`src/rtl/imem_prefetch_buffer_pkg.sv`:
```
// Shared types and constants for the instruction prefetch buffer.
//   PC_W        : address / instruction width
//   WORD_BYTES  : sequential fetch stride
//   pf_state_e  : RUN (normal prefetch) / DISCARD (draining an abandoned read)
//   pf_entry_t  : one queued {pc, instr} pair
package prefetch_pkg;
  localparam int PC_W       = 32;
  localparam int WORD_BYTES = 4;
  localparam int ENTRY_W    = 2 * PC_W;

  typedef enum logic {RUN, DISCARD} pf_state_e;

  typedef struct packed {
    logic [PC_W-1:0] pc;
    logic [PC_W-1:0] instr;
  } pf_entry_t;

  function automatic logic [PC_W-1:0] word_align(input logic [PC_W-1:0] a);
    return {a[PC_W-1:2], 2'b00};
  endfunction
endpackage

```
`src/rtl/imem_prefetch_buffer_if.sv`:
```
// Bundles the prefetcher's decode-side and memory-side handshakes.
//   master : the prefetcher (drives fetch_* and mem_req/mem_addr)
//   slave  : the environment (decode redirect, fetch_ready, memory response)
interface imem_prefetch_buffer_if;
  import prefetch_pkg::*;

  logic            redirect;
  logic [PC_W-1:0] redirect_pc;
  logic            fetch_ready;
  logic            fetch_valid;
  logic [PC_W-1:0] fetch_pc;
  logic [PC_W-1:0] fetch_instr;
  logic            mem_req;
  logic [PC_W-1:0] mem_addr;
  logic            mem_ack;
  logic [PC_W-1:0] mem_rdata;

  modport master (
    input  redirect, redirect_pc, fetch_ready, mem_ack, mem_rdata,
    output fetch_valid, fetch_pc, fetch_instr, mem_req, mem_addr
  );

  modport slave (
    output redirect, redirect_pc, fetch_ready, mem_ack, mem_rdata,
    input  fetch_valid, fetch_pc, fetch_instr, mem_req, mem_addr
  );
endinterface

```
`src/rtl/imem_prefetch_buffer_fifo.sv`:
```
// Small synchronous FIFO for prefetched {pc, instr} entries.
//   clk, rst : clock, synchronous active-high reset
//   push     : write wdata (ignored when full unless popping the same cycle)
//   pop      : drop the head (ignored when empty)
//   clear    : empty the queue; wins over push/pop
//   head     : current head entry, zero when empty
//   count    : occupancy 0..DEPTH
// DEPTH must be a power of two so the pointers wrap for free.
module prefetch_fifo #(
  parameter int DEPTH = 4,
  parameter int WIDTH = 64
) (
  input  logic                       clk,
  input  logic                       rst,
  input  logic                       push,
  input  logic                       pop,
  input  logic                       clear,
  input  logic [WIDTH-1:0]           wdata,
  output logic [WIDTH-1:0]           head,
  output logic [$clog2(DEPTH+1)-1:0] count
);
  localparam int PW = $clog2(DEPTH);
  localparam int CW = $clog2(DEPTH+1);

  logic [PW-1:0]    wr_ptr_q, wr_ptr_d, rd_ptr_q, rd_ptr_d;
  logic [CW-1:0]    count_q, count_d;
  logic [WIDTH-1:0] mem_q [DEPTH];
  logic             do_push, do_pop;

  assign do_pop  = pop && (count_q != '0);
  assign do_push = push && ((count_q < CW'(DEPTH)) || do_pop);

  always_comb begin
    wr_ptr_d = wr_ptr_q;
    rd_ptr_d = rd_ptr_q;
    count_d  = count_q;
    if (clear) begin
      wr_ptr_d = '0;
      rd_ptr_d = '0;
      count_d  = '0;
    end else begin
      if (do_push) wr_ptr_d = wr_ptr_q + 1'b1;
      if (do_pop)  rd_ptr_d = rd_ptr_q + 1'b1;
      case ({do_push, do_pop})
        2'b10:   count_d = count_q + 1'b1;
        2'b01:   count_d = count_q - 1'b1;
        default: count_d = count_q;
      endcase
    end
  end

  always_ff @(posedge clk) begin
    if (rst) begin
      wr_ptr_q <= '0;
      rd_ptr_q <= '0;
      count_q  <= '0;
    end else begin
      wr_ptr_q <= wr_ptr_d;
      rd_ptr_q <= rd_ptr_d;
      count_q  <= count_d;
    end
  end

  // Storage needs no reset: the head is masked whenever the queue is empty.
  always_ff @(posedge clk) begin
    if (do_push && !clear) mem_q[wr_ptr_q] <= wdata;
  end

  assign head  = (count_q != '0) ? mem_q[rd_ptr_q] : '0;
  assign count = count_q;
endmodule

```
`src/rtl/imem_prefetch_buffer.sv`:
```
// Sequential instruction prefetcher feeding the fetch stage.
//   clk, rst : clock, synchronous active-high reset
//   bus      : imem_prefetch_buffer_if.master
//              - decode side: redirect/redirect_pc in, fetch_ready in,
//                fetch_valid/fetch_pc/fetch_instr out (queue head)
//              - memory side: mem_req/mem_addr out, mem_ack/mem_rdata in
// One read is outstanding at a time. A redirect that lands while a read is
// pending cannot cancel it on the bus, so the read is parked in DISCARD and
// its data thrown away when it returns.
module imem_prefetch_buffer
  import prefetch_pkg::*;
#(
  parameter int              DEPTH    = 4,
  parameter logic [PC_W-1:0] RESET_PC = 32'h0000_0000
) (
  input logic                  clk,
  input logic                  rst,
  imem_prefetch_buffer_if.master bus
);
  localparam int CW = $clog2(DEPTH+1);

  pf_state_e       state_q, state_d;
  logic [PC_W-1:0] fetch_addr_q, fetch_addr_d;
  logic [PC_W-1:0] discard_addr_q, discard_addr_d;

  logic [CW-1:0] count;
  pf_entry_t     head, wentry;
  logic          run, full, push, pop, in_flight;

  assign run  = (state_q == RUN);
  assign full = (count == CW'(DEPTH));

  // Full can only be reached through a push, so while a read waits the
  // request stays up and the address stays put.
  assign bus.mem_req  = !rst && (!run || !full);
  assign bus.mem_addr = run ? fetch_addr_q : discard_addr_q;
  assign in_flight    = bus.mem_req && !bus.mem_ack;

  assign bus.fetch_valid = !rst && (count != '0);
  assign bus.fetch_pc    = bus.fetch_valid ? head.pc    : '0;
  assign bus.fetch_instr = bus.fetch_valid ? head.instr : '0;

  // Redirect outranks both queue operations.
  assign pop  = bus.fetch_valid && bus.fetch_ready && !bus.redirect;
  assign push = run && bus.mem_req && bus.mem_ack && !bus.redirect;

  assign wentry = '{pc: fetch_addr_q, instr: bus.mem_rdata};

  always_comb begin
    state_d        = state_q;
    fetch_addr_d   = fetch_addr_q;
    discard_addr_d = discard_addr_q;
    case (state_q)
      RUN: begin
        if (bus.redirect) begin
          fetch_addr_d = word_align(bus.redirect_pc);
          if (in_flight) begin
            discard_addr_d = fetch_addr_q;
            state_d        = DISCARD;
          end
        end else if (push) begin
          fetch_addr_d = fetch_addr_q + PC_W'(WORD_BYTES);
        end
      end
      DISCARD: begin
        if (bus.redirect) fetch_addr_d = word_align(bus.redirect_pc);
        if (bus.mem_ack)  state_d      = RUN;
      end
      default: state_d = RUN;
    endcase
  end

  always_ff @(posedge clk) begin
    if (rst) begin
      state_q        <= RUN;
      fetch_addr_q   <= RESET_PC;
      discard_addr_q <= '0;
    end else begin
      state_q        <= state_d;
      fetch_addr_q   <= fetch_addr_d;
      discard_addr_q <= discard_addr_d;
    end
  end

  prefetch_fifo #(.DEPTH(DEPTH), .WIDTH(ENTRY_W)) u_fifo (
    .clk   (clk),
    .rst   (rst),
    .push  (push),
    .pop   (pop),
    .clear (bus.redirect),
    .wdata (wentry),
    .head  (head),
    .count (count)
  );
endmodule

```
`src/flat_wrapper.sv`:
```
// flat-port wrapper written by rule: the top's interface ports become plain ports
module imem_prefetch_buffer_flat import prefetch_pkg::*;
#(
  parameter int              DEPTH    = 4,
  parameter logic [PC_W-1:0] RESET_PC = 32'h0000_0000
)
  (clk, rst, bus_redirect, bus_redirect_pc, bus_fetch_ready, bus_mem_ack, bus_mem_rdata, bus_fetch_valid, bus_fetch_pc, bus_fetch_instr, bus_mem_req, bus_mem_addr);
  imem_prefetch_buffer_if bus_i ();
  input logic clk;
  input logic rst;
  input wire logic [$bits(bus_i.redirect)-1:0] bus_redirect;
  input wire logic [$bits(bus_i.redirect_pc)-1:0] bus_redirect_pc;
  input wire logic [$bits(bus_i.fetch_ready)-1:0] bus_fetch_ready;
  input wire logic [$bits(bus_i.mem_ack)-1:0] bus_mem_ack;
  input wire logic [$bits(bus_i.mem_rdata)-1:0] bus_mem_rdata;
  output wire logic [$bits(bus_i.fetch_valid)-1:0] bus_fetch_valid;
  output wire logic [$bits(bus_i.fetch_pc)-1:0] bus_fetch_pc;
  output wire logic [$bits(bus_i.fetch_instr)-1:0] bus_fetch_instr;
  output wire logic [$bits(bus_i.mem_req)-1:0] bus_mem_req;
  output wire logic [$bits(bus_i.mem_addr)-1:0] bus_mem_addr;
  assign bus_i.redirect = bus_redirect;
  assign bus_i.redirect_pc = bus_redirect_pc;
  assign bus_i.fetch_ready = bus_fetch_ready;
  assign bus_i.mem_ack = bus_mem_ack;
  assign bus_i.mem_rdata = bus_mem_rdata;
  assign bus_fetch_valid = bus_i.fetch_valid;
  assign bus_fetch_pc = bus_i.fetch_pc;
  assign bus_fetch_instr = bus_i.fetch_instr;
  assign bus_mem_req = bus_i.mem_req;
  assign bus_mem_addr = bus_i.mem_addr;
  imem_prefetch_buffer #(.DEPTH(DEPTH), .RESET_PC(RESET_PC)) u_core (.clk(clk), .rst(rst), .bus(bus_i));
endmodule
```
`config.mk`:
```
export PLATFORM = asap7
export DESIGN_NAME = imem_prefetch_buffer_flat
export DESIGN_NICKNAME = d
export VERILOG_FILES = /design/src/rtl/imem_prefetch_buffer_pkg.sv /design/src/rtl/imem_prefetch_buffer_if.sv /design/src/rtl/imem_prefetch_buffer_fifo.sv /design/src/rtl/imem_prefetch_buffer.sv /design/src/flat_wrapper.sv
export SDC_FILE = /design/constraint.sdc
export NUM_CORES = 1
export LEC_CHECK = 0
export CAP_MARGIN = 40
export CORE_MARGIN = 1
export CORE_UTILIZATION = 39
export CORNER = TC
export CTS_CLUSTER_DIAMETER = 8
export DETAILED_ROUTE_END_ITERATION = 8
export DONT_BUFFER_PORTS = 1
export HOLD_SLACK_MARGIN = 10.0
export PLACE_DENSITY = 0.66
export SLEW_MARGIN = 20
export SYNTH_ARGS = -nofsm -noshare
export SYNTH_HDL_FRONTEND = slang
export SYNTH_SLANG_ARGS = --single-unit
```
`constraint.sdc`:
```
# times in ps, capacitances in fF
create_clock -name clk -period 710 [get_ports clk]
set_clock_uncertainty 15 [all_clocks]
set_input_delay 213 -clock clk [delete_from_list [all_inputs] [get_ports clk]]
set_output_delay 213 -clock clk [all_outputs]
set_load 1 [all_outputs]
```
==> results of run 1 <==
==> layer usage <==
layer | global-route usage [%] | vias up | routed length (µm)
M7 | 0 | - | 0
M3 | 17.0 | 791 | 2310
M2 | 19.6 | 8314 | 1970
M4 | 3.25 | 128 | 520
M1 | - | 5828 | -
M5 | 1.39 | 2 | 129
M6 | 0 | 0 | 1
==> worst max-delay path by stage <==
stage / start / to / slack (ps) / cells after the start
detailed placement: rst / bus_fetch_pc[2] / 140 / 3
floorplan: rst / bus_fetch_pc[22] / 144 / 4
CTS: flip-flop / bus_fetch_instr[18] / 101 / 3
finish: flip-flop / bus_fetch_instr[18] / 46 / 3
global route: flip-flop / bus_fetch_instr[18] / 58 / 3
global placement: rst / bus_fetch_instr[26] / 139 / 3
==> synthesized netlist by cell type, drive strengths merged <==
cell type  number  share of area, %
NAND2         261                10
AND2          134               5.1
AOI21          65               3.3
AO21          149               5.7
AOI221          5              0.45
AO22            1             0.057
AND5            9              0.46
OA31            1             0.096
AO221           5              0.32
OA22            1             0.064
TIELO           1             0.019
OR2             8              0.31
OA211         165               8.4
OR3            32               1.2
OAI21          11              0.56
AO32            5              0.26
XOR2            3              0.21
OR5             3              0.15
AND3            8              0.31
AND4            5              0.22
DFFHQN        318                41
AO31            1              0.10
OAI22           6              0.38
NAND3           1             0.070
XNOR2           7              0.49
INV           169               3.2
OA21          175               7.8
NOR2           71               2.7
NOR3            2              0.14
BUF           171               5.9
AOI211          3              0.23
OR4            23               1.0
==> stage by stage <==
step	std cells	hold slack, ps	worst slack, ps	total power, µW
after global placement	1849	38.3	139	831
after floorplan	1822	37.1	144	825
final	1898	39.4	45.7	1350
after detailed placement	1849	39.7	140	834
after CTS	1898	39.6	101	1360
after global routing	1898	40.8	58.2	1380
==> critical path: cells and delay by family (launching register included) <==
kind	cells	cell delay [ps]
flip-flops	1	104
AO/OA/AOI/OAI	2	108
buffers and inverters	1	46
==> power by group <==
part | internal, µW | switching [µW]
clock | 291 | 240
combinational | 96.7 | 62.4
sequential | 609 | 50.2
==> cell families after synthesis <==
| family | share of synthesized area (%) |
|---|---|
| AO/OA/AOI/OAI | 27.8 |
| flip-flops | 40.6 |
| AND/OR/NAND/NOR | 21.7 |
| other | 0.0191 |
| XOR/XNOR | 0.702 |
| buffers and inverters | 9.18 |
==> area by class of cell <==
cell class | instances | area, µm²
clock buffer | 36 | 9.32
clock inverter | 13 | 4.02
fill | 2712 | 344
inverter | 169 | 7.42
multi-input combinational | 1160 | 115
sequential | 318 | 92.8
tap | 178 | 5.19
tie | 4 | 0.175
timing repair buffer | 20 | 2.51
==> cells in the final DEF (no fill, tap or decap), types with 23 or more instances in the layout <==
cell type             instances
DFFHQNx1_ASAP7_75t_R        315
NAND2x1_ASAP7_75t_R         261
OA21x2_ASAP7_75t_R          175
INVx1_ASAP7_75t_R           167
OA211x2_ASAP7_75t_R         165
AO21x1_ASAP7_75t_R          149
AND2x2_ASAP7_75t_R          134
NOR2x1_ASAP7_75t_R           71
AOI21x1_ASAP7_75t_R          65
OR3x1_ASAP7_75t_R            32
BUFx16f_ASAP7_75t_R          24
OR4x1_ASAP7_75t_R            23
==> flip-flops by register name, indices dropped and copies added, names as in the netlist, named ones only <==
register,cells
u_core.state_q,1
u_core.fetch_addr_q,30
u_core.u_fifo.rd_ptr_q,2
u_core.u_fifo.mem_q,248
u_core.u_fifo.wr_ptr_q,2
u_core.u_fifo.count,3
u_core.discard_addr_q,30
==> results.toml, run 1 <==
[worst_setup_path]
cp.required_ps = 482
reg2reg_setup_slack_ps = 236
crit_path_max_incr_delay_ps = 104
crit-reg2reg-launch = "u_core.state_q"
slowest_stage = "DFFHQNx3_ASAP7_75t_R"
reg2reg_to = "u_core.u_fifo.mem_q[1][28]"
critical_path.max_fanout = 79
count_of_cells_along_the_worst_register_to_register_path = 7
crit_arrival_ps = 436
timing.critical_path.cells = "BUFx6f -> OA211x2 -> OA21x2"
worst_setup_path_start_kind = "flip-flop"
setup.worst_path.class = "flip-flop to output pin"
cp-end-kind = "output pin"

[die]
floorplan.initialDensity_pct = 39.4
die_h_um = 26.2
total_die_area_um2 = 687
cell_row_count = 89
core_um2 = 580
floorplan.io_pins = 167
dieWidth_um = 26.2

[timing]
clock.fmax_mhz = 1510
slew-limit-headroom_pct = 17.0
final-max-slew-violation-count = 0
grt_setup_unrepaired = "false"
hold_violations = 0
slew_at_the_pin_with_the_worst_max_slew_slack_ps = 266
report.final.setup_viol = 0
period_share_pct = 93.6
finalSetupTns_ps = 0
final_min_period_ps = 664

[drt]
drc_errors_left = 0
drt_pre_antenna_iters = 4
route.antenna.remaining_nets = 0
vias_per_cell = 7.94
drt-total-wl_um = 4930
vias = 15100
drt_iter0_markers = 408
wl_per_cell_um = 2.60

[placed_design]
port_buffers = 0
hpwl_um = 3060
gp_congestion = 0.553
placement.cell_area_um2 = 223

[min_path]
hold_end = "u_core.u_fifo.mem_q[0][60]"
hold_class = "flip-flop to flip-flop"
hold_start = "u_core.u_fifo.mem_q[0][60]"
hold_path_depth = 1

[power]
power_density_cells_nw_per_um2 = 5710
irDropWorstVdd_mv = 2.59
power_leakage_uw = 0.228

[clock_network]
clkLatencyLatePin_ps = 96
h-tree-depth = 1
hold_buf_count_cts = 0
tritoncts.num_buffers = 27
postCtsSetupRepairBufs = 0
clk_pin_slew_ps = 15
cts.path.max_buffers = 3
clock_sinks = 318
cts-resized-gates = 0
tritoncts = "built"
clk_root_buffer_cell = "BUFx8_ASAP7_75t_R"

[layout]
final_std_cell_area_no_fill_um2 = 236
antenna-diode-count = 0
fin_util_pct = 40.7
num-nets-final = 1769
area_growth_pct = 3.36
final_layout_size_suffix_gt1_share_pct = 33.1

[yosys]
yosysSeqAreaShare_pct = 40.6
synth-seq-cells = 318
synth_cells = 1819
netlist-cell-type-count = 36
avgSynthCellArea_um2 = 0.126
yosysWarningCount = 1
syn-cell-area_um2 = 229

[outcome]
outcome = "complete, no violations"

[global_routing]
grt_pass1_wl_um = 7460
grt_start_max_net_pins = 95
number_of_global_route_vias_before_repair = 13700
overflow = 0
grt_util_all_layers_pct = 8.48

[job]
cap_viol_max_count = 0
Power figures use the tool's default switching activity.
==> inputs of run 2 (changes only) <==
--- a/config.mk
+++ b/config.mk
@@ -6,6 +6,8 @@
 export NUM_CORES = 1
 export LEC_CHECK = 0
 export CAP_MARGIN = 40
+export CELL_PAD_IN_SITES_DETAIL_PLACEMENT = 1
+export CELL_PAD_IN_SITES_GLOBAL_PLACEMENT = 1
 export CORE_MARGIN = 1
 export CORE_UTILIZATION = 39
 export CORNER = TC
@@ -13,7 +15,8 @@
 export DETAILED_ROUTE_END_ITERATION = 8
 export DONT_BUFFER_PORTS = 1
 export HOLD_SLACK_MARGIN = 10.0
-export PLACE_DENSITY = 0.66
+export PLACE_DENSITY = 0.77
+export REMOVE_ABC_BUFFERS = 1
 export SLEW_MARGIN = 20
 export SYNTH_ARGS = -nofsm -noshare
 export SYNTH_HDL_FRONTEND = slang
==> results.toml, run 2 (synthesis gave the netlist of run 1 again) <==
[layout]
antenna-diode-count = 0
highest_count_cells_in_the_layout_ignoring_fill_and_taps = "DFFHQNx1_ASAP7_75t_R, NAND2x1_ASAP7_75t_R, OA21x2_ASAP7_75t_R"
commonest_non_fill_non_tap_cell_in_the_layout = "DFFHQNx1_ASAP7_75t_R"
flip_flop_count_of_the_largest_register_all_copies_and_words_added = 248
final_std_cell_area_no_fill_um2 = 236
top_register = "u_core.u_fifo.mem_q"
area_growth_pct = 3.09
reg_top3 = "u_core.u_fifo.mem_q (248), u_core.discard_addr_q (30), u_core.fetch_addr_q (30)"
final_layout_size_suffix_gt1_share_pct = 33.2
fillers = 3346
num-nets-final = 1773

[power]
total_power_consumption_of_the_routed_design_uw = 1330
power.net_switching_uw = 348
irDropWorstVdd_mv = 1.71
power_density_cells_nw_per_um2 = 5630
combinational_cell_fraction_of_total_power_pct = 12.2
power_frac_seq_pct = 49.6
swShare_pct = 26.3
pwr-share-clk_pct = 38.2
power_leakage_uw = 0.228
internal_uw = 978

[placed_design]
gp_congestion = 0.551
hpwl_um = 3420
port_buffers = 0
placement.setup.worst_slack_ps = 142
placement.cell_area_um2 = 223

[drt]
vias = 15300
drc_errors_left = 0
wl_per_cell_um = 2.83
drt_iter0_markers = 400
drt_pre_antenna_iters = 4
route.antenna.remaining_nets = 0
vias_per_cell = 8.07
drt-total-wl_um = 5380

[clock_network]
postCtsSetupRepairBufs = 0
h-tree-depth = 1
clk_pin_slew_ps = 16
tritoncts.num_buffers = 25
tritoncts = "built"
clkLatencyLatePin_ps = 99
clock_sinks = 318
cts-resized-gates = 0
clk_root_buffer_cell = "BUFx8_ASAP7_75t_R"
cts.path.max_buffers = 3
hold_buf_count_cts = 0

[outcome]
outcome = "complete, no violations"

[die]
die_h_um = 26.2
core_um2 = 580
floorplan.initialDensity_pct = 39.4
floorplan.io_pins = 167
dieWidth_um = 26.2
cell_row_count = 89
total_die_area_um2 = 687

[global_routing]
grt_util_all_layers_pct = 9.26
overflow = 0
number_of_global_route_vias_before_repair = 14400
grt_pass1_wl_um = 8030
grt_start_max_net_pins = 109

[worst_setup_path]
cp-end-kind = "output pin"
worst_setup_path_start_kind = "flip-flop"
setup.worst_path.class = "flip-flop to output pin"
cp.required_ps = 482
reg2reg_setup_slack_ps = 228
crit_arrival_ps = 403
critical_path.max_fanout = 108

[timing]
slew_at_the_pin_with_the_worst_max_slew_slack_ps = 206
final_min_period_ps = 631
slew-limit-headroom_pct = 35.7
period_share_pct = 88.8
timing.hold.ws_ps = 38.4
clock.fmax_mhz = 1590
hold_violations = 0
worst_slack_ps = 79.3
report.final.setup_viol = 0
grt_setup_unrepaired = "false"
final-max-slew-violation-count = 0

[job]
cap_viol_max_count = 0

[min_path]
hold_class = "flip-flop to flip-flop"
[run 2: cell count changes in the layout (fill, tap and decap cells not counted), sizes merged]
cell | before | now
CKINVDC | 11 | 8
BUF | 56 | 57
INV | 171 | 175
[run 2: critical path, stage by stage, from the launching register on]
cell and delay (ps):
DFFHQNx3_ASAP7_75t_R 105, BUFx24_ASAP7_75t_R 58, OA211x2_ASAP7_75t_R 65, OA21x2_ASAP7_75t_R 27
[run 2: per-layer routing]
metal | vias to the layer above | GRT usage, % | routed length, µm | share of wire (%)
M1 | 5834 | - | - | -
M2 | 8678 | 20.2 | 2050 | 38
M3 | 679 | 19.7 | 2640 | 49
M4 | 141 | 3.51 | 561 | 10
M5 | 0 | 1.49 | 131 | 2.4
M6 | 0 | 0 | 0 | 0
M7 | - | 0 | 0 | 0
[run 2: worst paths after layout]
check                                           startpoint                    endpoint  depth (start not counted)
worst min-delay path            u_core.u_fifo.mem_q[0][60]  u_core.u_fifo.mem_q[0][60]                          1
worst max register to register              u_core.state_q     u_core.fetch_addr_q[19]                          6
worst max-delay path                             flip-flop         bus_fetch_instr[17]                          3
worst min register to register  u_core.u_fifo.mem_q[0][60]  u_core.u_fifo.mem_q[0][60]                          1
[run 2: area by class of cell]
type | count | area (µm²) | area share (%)
clock buffer | 31 | 8.65 | 3.67
clock inverter | 14 | 3.56 | 1.51
inverter | 169 | 7.42 | 3.15
multi-input combinational | 1160 | 115 | 48.7
sequential | 318 | 92.8 | 39.4
tap | 178 | 5.19 | 2.20
tie | 4 | 0.175 | 0.0743
timing repair buffer | 26 | 3.03 | 1.29
[run 2: power by group through the flow]
stage / clock network [µW] / logic (µW) / registers [µW]
final: 506 / 162 / 658
after global routing: 529 / 171 / 661
after CTS: 511 / 163 / 660
after detailed placement: 0 / 162 / 676
after global placement: 0 / 159 / 674
after floorplan: 0 / 148 / 671
[run 2: stage by stage]
| step | instances | setup TNS (ps) | utilization (%) |
|---|---|---|---|
| floorplan | 1651 | -33641 | - |
| global placement | 1855 | 0 | 38.5 |
| detailed placement | 1855 | 0 | 38.5 |
| CTS | 1900 | 0 | 40.6 |
| global route | 1900 | 0 | 40.6 |
| finish | 1900 | 0 | 40.6 |
